**config.mk**
```make
export PLATFORM = asap7
export DESIGN_NAME = sm_colour_scan_ctrl
export DESIGN_NICKNAME = d
export VERILOG_FILES = /design/src/rtl/sm_colour_scan_ctrl.sv
export SDC_FILE = /design/constraint.sdc
export NUM_CORES = 1
export LEC_CHECK = 0
export ABC_AREA = 1
export BUFFER_PORTS_ARGS = -buffer_cell BUFx4_ASAP7_75t_R
export CELL_PAD_IN_SITES_DETAIL_PLACEMENT = 0
export CELL_PAD_IN_SITES_GLOBAL_PLACEMENT = 2
export CORE_MARGIN = 1.2
export CORE_UTILIZATION = 40
export CORNER = TC
export CTS_BUF_LIST = BUFx4_ASAP7_75t_R
export DETAILED_ROUTE_END_ITERATION = 6
export MAX_ROUTING_LAYER = M5
export PLACE_DENSITY = 0.88
export SLEW_MARGIN = 25
export SYNTH_ARGS = -nofsm -noshare
export SYNTH_HDL_FRONTEND = slang
export SYNTH_SLANG_ARGS = --single-unit
```
**constraint.sdc**
```tcl
# times in ps, capacitances in fF
create_clock -name clk_50 -period 460 [get_ports clk_50]
set_input_delay 69 -clock clk_50 [delete_from_list [all_inputs] [get_ports clk_50]]
set_output_delay 69 -clock clk_50 [all_outputs]
set_load 2 [all_outputs]
```
**src/rtl/sm_colour_scan_ctrl.sv**
```systemverilog
// sm_colour_scan_ctrl: start-triggered colour-sensor measurement sequencer.
// Steps the filter select through red, green, blue (and clear when the
// SM_COLOUR_CLEAR_PHASE_EN macro is defined). Each phase is a settle gap
// followed by a counting window. The per-channel edge counts are published
// through a valid/ready handshake.
//
// Handshake: valid is high exactly while the FSM sits in DONE. A result
// transfers on any clock edge where valid and ready are both high. The
// consumer may hold ready high early, and the transfer then happens on the
// first DONE cycle. ready is ignored in every other state.
module sm_colour_scan_ctrl #(
    parameter int unsigned WINDOW = 100000,
    parameter int unsigned SETTLE = 1000
) (
    input  logic        clk_50,
    input  logic        rst_n,
    input  logic        start,
    input  logic        auto_run,
    input  logic [1:0]  scale,
    input  logic        freq,
    input  logic        ready,
    output logic        s0,
    output logic        s1,
    output logic        s2,
    output logic        s3,
    output logic        busy,
    output logic [1:0]  phase,
    output logic [15:0] count_red,
    output logic [15:0] count_green,
    output logic [15:0] count_blue,
    output logic [15:0] count_clear,
    output logic [3:0]  ovf,
    output logic        valid,
    output logic [1:0]  dbg_state
);

    typedef enum logic [1:0] {
        ST_IDLE   = 2'd0,
        ST_SETTLE = 2'd1,
        ST_COUNT  = 2'd2,
        ST_DONE   = 2'd3
    } state_e;

`ifdef SM_COLOUR_CLEAR_PHASE_EN
    localparam logic [1:0] LAST_PHASE = 2'd3;
`else
    localparam logic [1:0] LAST_PHASE = 2'd2;
`endif

    // The timers load length-1 and end the state on the cycle they read zero.
    localparam logic [31:0] SETTLE_M1 = 32'(SETTLE - 1);
    localparam logic [31:0] WIN_M1    = 32'(WINDOW - 1);

    state_e            state_q, state_d;
    logic [1:0]        phase_q, phase_d;
    logic [1:0]        scale_q, scale_d;
    logic [31:0]       timer_q, timer_d;
    logic [15:0]       work_q, work_d;
    logic [3:0]        ovf_work_q, ovf_work_d;
    logic [3:0][15:0]  shadow_q, shadow_d;
    logic [3:0][15:0]  count_q, count_d;
    logic [3:0]        ovf_q, ovf_d;
    logic [2:0]        freq_sync_q;

    logic              edge_pulse;
    logic [15:0]       work_inc;
    logic              ovf_hit;

    // Bit 0 and bit 1 form the synchroniser. Bit 2 delays one more cycle
    // so that a rising edge can be detected.
    assign edge_pulse = freq_sync_q[1] & ~freq_sync_q[2];

    // Saturating increment of the working counter for this cycle's edge pulse.
    always_comb begin
        work_inc = work_q;
        ovf_hit  = 1'b0;
        if (edge_pulse) begin
            if (work_q == 16'hFFFF) begin
                ovf_hit = 1'b1;
            end else begin
                work_inc = work_q + 16'd1;
            end
        end
    end

    // Next-state logic for the sequencer, the timers and the result registers.
    always_comb begin
        state_d    = state_q;
        phase_d    = phase_q;
        scale_d    = scale_q;
        timer_d    = timer_q;
        work_d     = work_q;
        ovf_work_d = ovf_work_q;
        shadow_d   = shadow_q;
        count_d    = count_q;
        ovf_d      = ovf_q;

        case (state_q)
            ST_IDLE: begin
                if (start) begin
                    state_d    = ST_SETTLE;
                    phase_d    = 2'd0;
                    scale_d    = scale;
                    timer_d    = SETTLE_M1;
                    work_d     = 16'd0;
                    ovf_work_d = 4'd0;
                end
            end
            ST_SETTLE: begin
                // Edge pulses are dropped here because work_d is not touched.
                if (timer_q == 32'd0) begin
                    state_d = ST_COUNT;
                    timer_d = WIN_M1;
                end else begin
                    timer_d = timer_q - 32'd1;
                end
            end
            ST_COUNT: begin
                work_d = work_inc;
                if (ovf_hit) begin
                    ovf_work_d[phase_q] = 1'b1;
                end
                if (timer_q == 32'd0) begin
                    // The final window cycle's pulse is included through work_inc.
                    shadow_d[phase_q] = work_inc;
                    work_d            = 16'd0;
                    if (phase_q == LAST_PHASE) begin
                        state_d = ST_DONE;
                        count_d = shadow_d;
                        ovf_d   = ovf_work_d;
                    end else begin
                        state_d = ST_SETTLE;
                        phase_d = phase_q + 2'd1;
                        timer_d = SETTLE_M1;
                    end
                end else begin
                    timer_d = timer_q - 32'd1;
                end
            end
            ST_DONE: begin
                if (ready) begin
                    if (auto_run) begin
                        state_d    = ST_SETTLE;
                        phase_d    = 2'd0;
                        scale_d    = scale;
                        timer_d    = SETTLE_M1;
                        work_d     = 16'd0;
                        ovf_work_d = 4'd0;
                    end else begin
                        state_d = ST_IDLE;
                    end
                end
            end
            default: begin
                state_d = ST_IDLE;
            end
        endcase
    end

    // State and data registers, with synchronous active-low reset.
    always_ff @(posedge clk_50) begin
        if (!rst_n) begin
            state_q     <= ST_IDLE;
            phase_q     <= 2'd0;
            scale_q     <= 2'b11;
            timer_q     <= 32'd0;
            work_q      <= 16'd0;
            ovf_work_q  <= 4'd0;
            shadow_q    <= '0;
            count_q     <= '0;
            ovf_q       <= 4'd0;
            freq_sync_q <= 3'd0;
        end else begin
            state_q     <= state_d;
            phase_q     <= phase_d;
            scale_q     <= scale_d;
            timer_q     <= timer_d;
            work_q      <= work_d;
            ovf_work_q  <= ovf_work_d;
            shadow_q    <= shadow_d;
            count_q     <= count_d;
            ovf_q       <= ovf_d;
            freq_sync_q <= {freq_sync_q[1:0], freq};
        end
    end

    // Filter select decode: red 00, green 11, blue 01, clear 10.
    always_comb begin
        s2 = 1'b0;
        s3 = 1'b0;
        case (phase_q)
            2'd1:    begin s2 = 1'b1; s3 = 1'b1; end
            2'd2:    begin s2 = 1'b0; s3 = 1'b1; end
            2'd3:    begin s2 = 1'b1; s3 = 1'b0; end
            default: begin s2 = 1'b0; s3 = 1'b0; end
        endcase
    end

    assign s0          = scale_q[1];
    assign s1          = scale_q[0];
    assign busy        = (state_q != ST_IDLE);
    assign valid       = (state_q == ST_DONE);
    assign phase       = phase_q;
    assign dbg_state   = state_q;
    assign count_red   = count_q[0];
    assign count_green = count_q[1];
    assign count_blue  = count_q[2];
    assign count_clear = count_q[3];
    assign ovf         = ovf_q;

endmodule

```
==> reports/qor.log, run 1 <==
[run_status] outcome finished clean
[final_layout] fraction of the core area covered by cells at the end of the flow 44.5%
[critical_path] category of the critical setup timing path reg2reg
[critical_path] number of cells on the worst reg-to-reg path 11
[critical_path] Critical Path Start Type flip-flop
[place] placed cell areas 157 um2
[clock_network] TritonCTS buffer count 17
[floorplan] Die Ht 21.6 um
[clock_network] Resized Gates After CTS 0
[pwr] worst vdd ir 2.37 mV
[drt] number of design rule violations left after detail routing 0
[drt] total via count in the routed design 9958
[synth] part of the Yosys area used for sequential elements 35.2%
[timing] Finish-stage setup viols 0
[critical_path] launch point of the critical path timer_q[1]$_SDFFE_PN0P_
[drt] mean number of vias per cell 7.03
[clock_network] number of H-tree levels 4
[pwr] total chip power 1.25 mW
[drt] DR WL/cell 2.19 um
[critical_path] signal arrival time at the worst endpoint 511 ps
[timing] worst-margin pin slew 208 ps
[global_route] fraction of M3 tracks used by global routing 16.3%
[critical_path] endpoint of the worst register-to-register path timer_q[19]$_SDFFE_PN0P_
[clock_network] # hold bufs at CTS 0
[pwr] Pleak 154 nW
[place] number of instances in the placed design 1384
[final_layout] share of layout cells above drive strength 1 20.7%
[timing] crit path time final 437 ps
[synth] biggest area contributors in the synthesized netlist DFFHQNx1 35%, AOI21x1 13%, NAND2x1 8.4%, NOR2x1 8.4%, AO21x1 6.7%
[critical_path] critical path capture point type flip-flop
[synth] number of distinct library cells after synthesis 29
[global_route] GRT Total Usage 10.8%
[clock_network] Clk pin slew, worst setup/hold paths 32 ps
[critical_path] CP required 534 ps
[synth] total of warnings raised by yosys 1
[floorplan] die width 21.6 um
[synth] post-synthesis net count 1219
[timing] unrepaired setup endpoints after global routing false
[final_layout] number of non-filler instances in the completed layout 1416
[synth] area share of the largest cell type after synthesis 35.2%
[drt] iteration count of the initial detailed-routing pass 4
[timing] Max Clock Freq 2290 MHz
[run] number of maximum-capacitance constraint violations 0
[floorplan] Initial Util 40.8%
[drt] wl on M2 1380 um
[hold_path] Hold WC Path Type in2reg
[final_layout] most common cell after layout, fill and taps aside DFFHQNx1
[global_route] total congestion overflow 0
[critical_path] R2R Setup Slk 23 ps
[drt] Routed M3 length 1480 um
[timing] final critical-path share of the clock period 95.0%
[clock_network] clock tree from TritonCTS built
[global_route] largest net degree at the start of global routing 49
[drt] post-route ant nets 0
[floorplan] full die area 466 um2
[place] setup slack at placement 28.5 ps
[global_route] M2 track demand over resource 20.4%
[drt] Routed WL 3100 um
[timing] crit path setup slack, layout 22.8 ps
[place] detailed placer's ending HPWL 2270 um
[synth] Synth Register Bits 178
[place] Port Buffers 85
[synth] cell count after synthesis 1211
[timing] final-report max-slew violation count 0
[timing] Total Negative Setup Slacks 0 ps
[drt] total length of routed M4 wires 182 um
[synth] Avg Inst Size Synth 0.122 um2
[global_route] global-route wire length before repair 4920 um
[synth] Syn Std Cell Area 147 um2
[timing] Hold Slack 10.6 ps
[clock_network] Skew-Pair Late Insertion Delay 82 ps
[pwr] Pwr Density 7770 nW/um2
[clock_network] Longest Clk Path Bufs 2
[timing] final number of hold-violating endpoints 0
[critical_path] highest fanout seen on the critical path 27
[timing] Post-Route Skew 7.31 ps
[clock_network] Post-CTS Setup Bufs 0
[final_layout] top library cells by usage in the layout, fill and taps aside 178 x DFFHQNx1, 166 x AOI21x1, 142 x NAND2x1, 142 x NOR2x1, 138 x INVx1
[clock_network] root buffer cell BUFx4
[floorplan] Floorplan Core Area 361 um2
[floorplan] row cnt 70
[final_layout] Filler Cells Inserted 1891
[drt] number of DRC markers after the initial detailed-route iteration 177
[global_route] highest-utilization routing layer at the global route stage M2
[floorplan] Ports 86
[global_route] via count of the first global-routing pass 9299
[critical_path] FF-to-FF Start timer_q[1]$_SDFFE_PN0P_
[final_layout] area growth from synthesis to layout 9.03%
[hold_path] startpoint of the worst hold path freq
[place] final RePlAce weighted congestion 0.620
[clock_network] CTS Sinks 178
[critical_path] Worst setup endpoint timer_q[19]$_SDFFE_PN0P_
[global_route] global-route M4 utilization 2.10%
[final_layout] cell area after layout 161 um2
[final_layout] number of nets in the layout 1271
[timing] max_slew headroom 34.9%
[synth] cell type contributing the most total cell area after synthesis DFFHQNx1
[final_layout] antenna cell count 0
==> worst max-delay path, stage by stage (launching register included) <==
cell,delay (ps)
DFFHQNx1,74
NAND2x2,28
NOR2x2,28
NAND2x2,27
NOR2x2,26
NAND2x2,36
NOR2x2,19
BUFx3,52
NOR2x2,48
INVx4,39
NAND2x1,25
AOI21x1,13
==> cell type report <==
cell class	instances	area, um2	share of cell area (%)
multi-input cells	818	83.8	52.1
flip-flops and latches	178	51.9	32.3
repair buffers	104	10.7	6.69
inverters	144	6.44	4.01
well taps	140	4.08	2.54
clock inverters	14	1.92	1.20
clock buffers	18	1.84	1.14
==> power breakdown <==
| group | leakage [nW] | internal, mW | switching, mW |
|---|---|---|---|
| Combinational | 112 | 0.155 | 0.293 |
| Sequential | 39.0 | 0.501 | 0.0342 |
| Clock | 3.68 | 0.0869 | 0.179 |
==> sequential cells by signal, summed over array words and instances, names as in the netlist, 3 cells and up <==
| signal | count |
|---|---|
| work_q | 16 |
| shadow_q | 49 |
| freq_sync_q | 3 |
| count_red | 16 |
| ovf | 4 |
| count_green | 16 |
| ovf_work_q | 4 |
| count_blue | 16 |
| count_clear | 16 |
| timer_q | 32 |
==> kinds of logic after synthesis <==
group,count (synthesis),synth area share [%]
buffers and inverters,215,7.95
AO/OA/AOI/OAI,394,29.0
flip-flops,178,35.2
AND/OR/NAND/NOR,405,25.8
XOR/XNOR,19,2.07
==> how the worst min path moves through the flow <==
stage	to	slack, ps	cells past startpoint
2_1_floorplan	freq_sync_q[1]$_SDFF_PN0_	49	1
3_3_place_gp	freq_sync_q[1]$_SDFF_PN0_	49	1
3_5_place_dp	freq_sync_q[1]$_SDFF_PN0_	49	1
4_1_cts	freq_sync_q[0]$_SDFF_PN0_	7	2
5_1_grt	freq_sync_q[0]$_SDFF_PN0_	0.8	2
6_report	freq_sync_q[0]$_SDFF_PN0_	11	2
==> cells in the mapped netlist, drive strengths merged <==
library cell	n
NOR2	147
XNOR2	2
OA21	37
OR2	15
BUF	71
OAI21	64
OR4	1
AND3	10
AND4	16
NAND3	15
OAI22	3
AOI22	3
DFFHQN	178
AND2	41
INV	144
AO21	114
NOR3	10
AOI21	166
NAND2	146
AOI211	7
OR3	4
XOR2	17
==> per-layer routing <==
metal	vias up	share of wire, %
M1	4013	-
M2	5538	45
M4	60	5.9
M3	347	48
M7	-	0
M6	0	0
M5	0	1.8
Note: power is estimated with default switching activity, not from simulation.
==> run 2: changes to the inputs <==
Settings changed: CTS_BUF_LIST BUFx4_ASAP7_75t_R to not set.
==> reports/qor.log, run 2 (synthesized netlist as in run 1, its figures left out) <==
[drt] mean number of vias per cell 7.04 [about the same]
[pwr] switching power of the nets 0.518 mW [+2.4%]
[pwr] Clock Power Share 30.1% [+8.8 points]
[hold_path] startpoint of the worst hold path scale[1]
[critical_path] highest fanout seen on the critical path 27 [unchanged]
[critical_path] Slowest Stage Delay on Critical Path 70 ps [-3 ps]
[place] detailed placer's ending HPWL 2270 um [unchanged]
[critical_path] category of the critical setup timing path reg2reg
[final_layout] most flop-heavy register shadow_q
[timing] Max Clock Freq 2290 MHz [unchanged]
[drt] Routed M3 length 1500 um [+1.1%]
[critical_path] cell family contributing the most delay on the critical path simple AND/OR/NAND/NOR gates
[clock_network] CTS Sinks 178 [unchanged]
[final_layout] sequential cell area 51.9 um2 [unchanged]
[critical_path] number of buffer and inverter instances along the worst setup path 2 [unchanged]
[global_route] GRT Total Usage 10.8% [+0.066 points]
[hold_path] Hold WC Path Type in2reg
[global_route] global-route wire length before repair 4950 um [+0.55%]
[place] Port Buffers 85 [unchanged]
[global_route] largest net degree at the start of global routing 49 [unchanged]
[drt] total via count in the routed design 9970 [+0.12%]
[floorplan] full die area 466 um2 [unchanged]
[clock_network] root buffer cell BUFx4
[drt] post-route ant nets 0 [unchanged]
[clock_network] Longest Clk Path Bufs 2 [unchanged]
[run] number of maximum-capacitance constraint violations 0 [unchanged]
[timing] final number of hold-violating endpoints 0 [unchanged]
[drt] DR WL/cell 2.20 um [+0.32%]
[floorplan] Die Ht 21.6 um [unchanged]
[timing] Total Negative Setup Slacks 0 ps [unchanged]
[pwr] Comb pwr share 31.8% [-4.1 points]
[critical_path] most frequent CP cell NOR2x2
[critical_path] Critical Path Start Type flip-flop
[pwr] Pleak 159 nW [+3.2%]
[final_layout] flip-flop count of the largest register after layout 49 [unchanged]
[floorplan] Initial Util 40.8% [unchanged]
[drt] total length of routed M4 wires 203 um [+12%]
[clock_network] Clk pin slew, worst setup/hold paths 21 ps [-11 ps]
[floorplan] die width 21.6 um [unchanged]
[run_status] outcome finished clean
[floorplan] Ports 86 [unchanged]
[drt] Routed WL 3120 um [+0.39%]
[final_layout] Filler Cells Inserted 1874 [-0.90%]
[clock_network] clock tree from TritonCTS built
[critical_path] launch point of the critical path timer_q[1]$_SDFFE_PN0P_
[timing] Hold Slack 6.99 ps [-3.60 ps]
[pwr] Pwr Density 8650 nW/um2 [+11%]
[timing] Finish-stage setup viols 0 [unchanged]
[pwr] part of the power in registers 38.1% [-4.7 points]
[final_layout] area growth from synthesis to layout 10.9%
[critical_path] CP required 537 ps [+3 ps]
[global_route] via count of the first global-routing pass 9320 [+0.23%]
[drt] number of DRC markers after the initial detailed-route iteration 166 [-6.2%]
[pwr] total internal power 0.895 mW [+20%]
[final_layout] most common cell after layout, fill and taps aside DFFHQNx1
[pwr] proportion of total power due to net switching 36.7% [-3.8 points]
[clock_network] number of H-tree levels 4 [unchanged]
[timing] worst-margin pin slew 208 ps [-0.539 ps]
[critical_path] signal arrival time at the worst endpoint 514 ps [+3 ps]
[drt] wl on M2 1360 um [-1.4%]
[final_layout] multi-input combinational cell area 83.8 um2 [unchanged]
[final_layout] share of layout cells above drive strength 1 20.8% [+0.062 points]
[drt] number of design rule violations left after detail routing 0 [unchanged]
[critical_path] cell chain of the critical path NAND2x2 > NOR2x2 > NAND2x2 > NOR2x2 > NAND2x2 > NOR2x2 > BUFx3 > NOR2x2 > INVx4 > NAND2x1 > AOI21x1
[clock_network] TritonCTS buffer count 17 [unchanged]
[clock_network] Post-CTS Setup Bufs 0 [unchanged]
[timing] final-report max-slew violation count 0 [unchanged]
[clock_network] Skew-Pair Late Insertion Delay 88 ps [+7 ps]
[critical_path] FF-to-FF Start timer_q[1]$_SDFFE_PN0P_
[floorplan] Floorplan Core Area 361 um2 [unchanged]
[timing] max_slew headroom 35.1% [+0.17 points]
[global_route] total congestion overflow 0 [unchanged]
[final_layout] antenna cell count 0 [unchanged]
[final_layout] largest registers shadow_q: 49 flops, timer_q: 32 flops
[timing] crit path time final 437 ps [-0.000300 ps]
[pwr] worst vdd ir 2.42 mV [+2.0%]
[critical_path] Critical Path Slowest Stage Cell DFFHQNx1
[floorplan] row cnt 70 [unchanged]
[final_layout] top library cells by usage in the layout, fill and taps aside 178 x DFFHQNx1, 166 x AOI21x1, 142 x NAND2x1, 142 x NOR2x1, 138 x INVx1
[timing] Post-Route Skew 6.80 ps [-0.509 ps]
[timing] final critical-path share of the clock period 95.0% [about the same]
[critical_path] critical path capture point type flip-flop
[final_layout] number of nets in the layout 1272 [+0.079%]
[timing] unrepaired setup endpoints after global routing false
[place] final RePlAce weighted congestion 0.620 [unchanged]
[drt] iteration count of the initial detailed-routing pass 3 [-1]
run 2: cell types whose count changed in the layout (fill, tap and decap cells not counted), sizes merged:
cell  previous run  this run
BUF            122       127
INV            155       151
run 2: path summary, 6_finish.rpt:
check / to / cells past startpoint / slack, ps
max: timer_q[19]$_SDFFE_PN0P_ / 11 / 23
min: scale_q[1]$_SDFFE_PN1P_ / 3 / 7
max reg2reg: timer_q[19]$_SDFFE_PN0P_ / 11 / 23
min reg2reg: freq_sync_q[1]$_SDFF_PN0_ / 1 / 49
run 2: per-stage QoR:
| stage | utilization, % | power (mW) | area, um2 | std cells | setup slack [ps] |
|---|---|---|---|---|---|
| after floorplan | - | 0.950 | 147 | 1211 | 118 |
| after global routing | 45.3 | 1.46 | 163 | 1417 | 2.70 |
| after global placement | 43.4 | 1.01 | 157 | 1384 | 39.6 |
| after CTS | 45.2 | 1.42 | 163 | 1416 | 10.4 |
| after detailed placement | 43.4 | 1.01 | 157 | 1384 | 28.5 |
| final | 45.3 | 1.41 | 163 | 1417 | 22.8 |
run 2: area by class of cell:
type | instances | share of cell area (%)
Clock buffer | 22 | 2.98
Clock inverter | 10 | 0.981
Timing Repair Buffer | 105 | 6.62
Multi-Input combinational cell | 818 | 51.2
Sequential cell | 178 | 31.7
Inverter | 144 | 3.94
Tap cell | 140 | 2.50
run 2: routing by layer:
| layer | global-route usage (%) | part of all wire, % | vias to the layer above |
|---|---|---|---|
| M7 | - | 0 | - |
| M6 | - | 0 | 0 |
| M5 | 1.39 | 1.7 | 0 |
| M4 | 2.10 | 6.5 | 60 |
| M3 | 16.5 | 48 | 380 |
| M2 | 20.4 | 44 | 5515 |
| M1 | - | - | 4015 |
run 2: worst register-to-register path, stage by stage, from the launching register on:
cell and delay (ps):
DFFHQNx1 70, NAND2x2 28, NOR2x2 28, NAND2x2 29, NOR2x2 27, NAND2x2 36, NOR2x2 20, BUFx3 53
NOR2x2 50, INVx4 40, NAND2x1 30, AOI21x1 13
run 2: power by group through the flow:
stage | combinational [mW] | clock (mW) | sequential (mW)
global route | 0.472 | 0.444 | 0.540
floorplan | 0.404 | 0 | 0.546
CTS | 0.451 | 0.430 | 0.539
finish | 0.449 | 0.426 | 0.539
global placement | 0.451 | 0 | 0.555
detailed placement | 0.450 | 0 | 0.556
run 2: repair_timing:
item	4_1_cts	5_1_grt
resized for setup	0	1
setup endpoints to repair	0	3
hold endpoints to repair	0	1
hold buffers	0	1
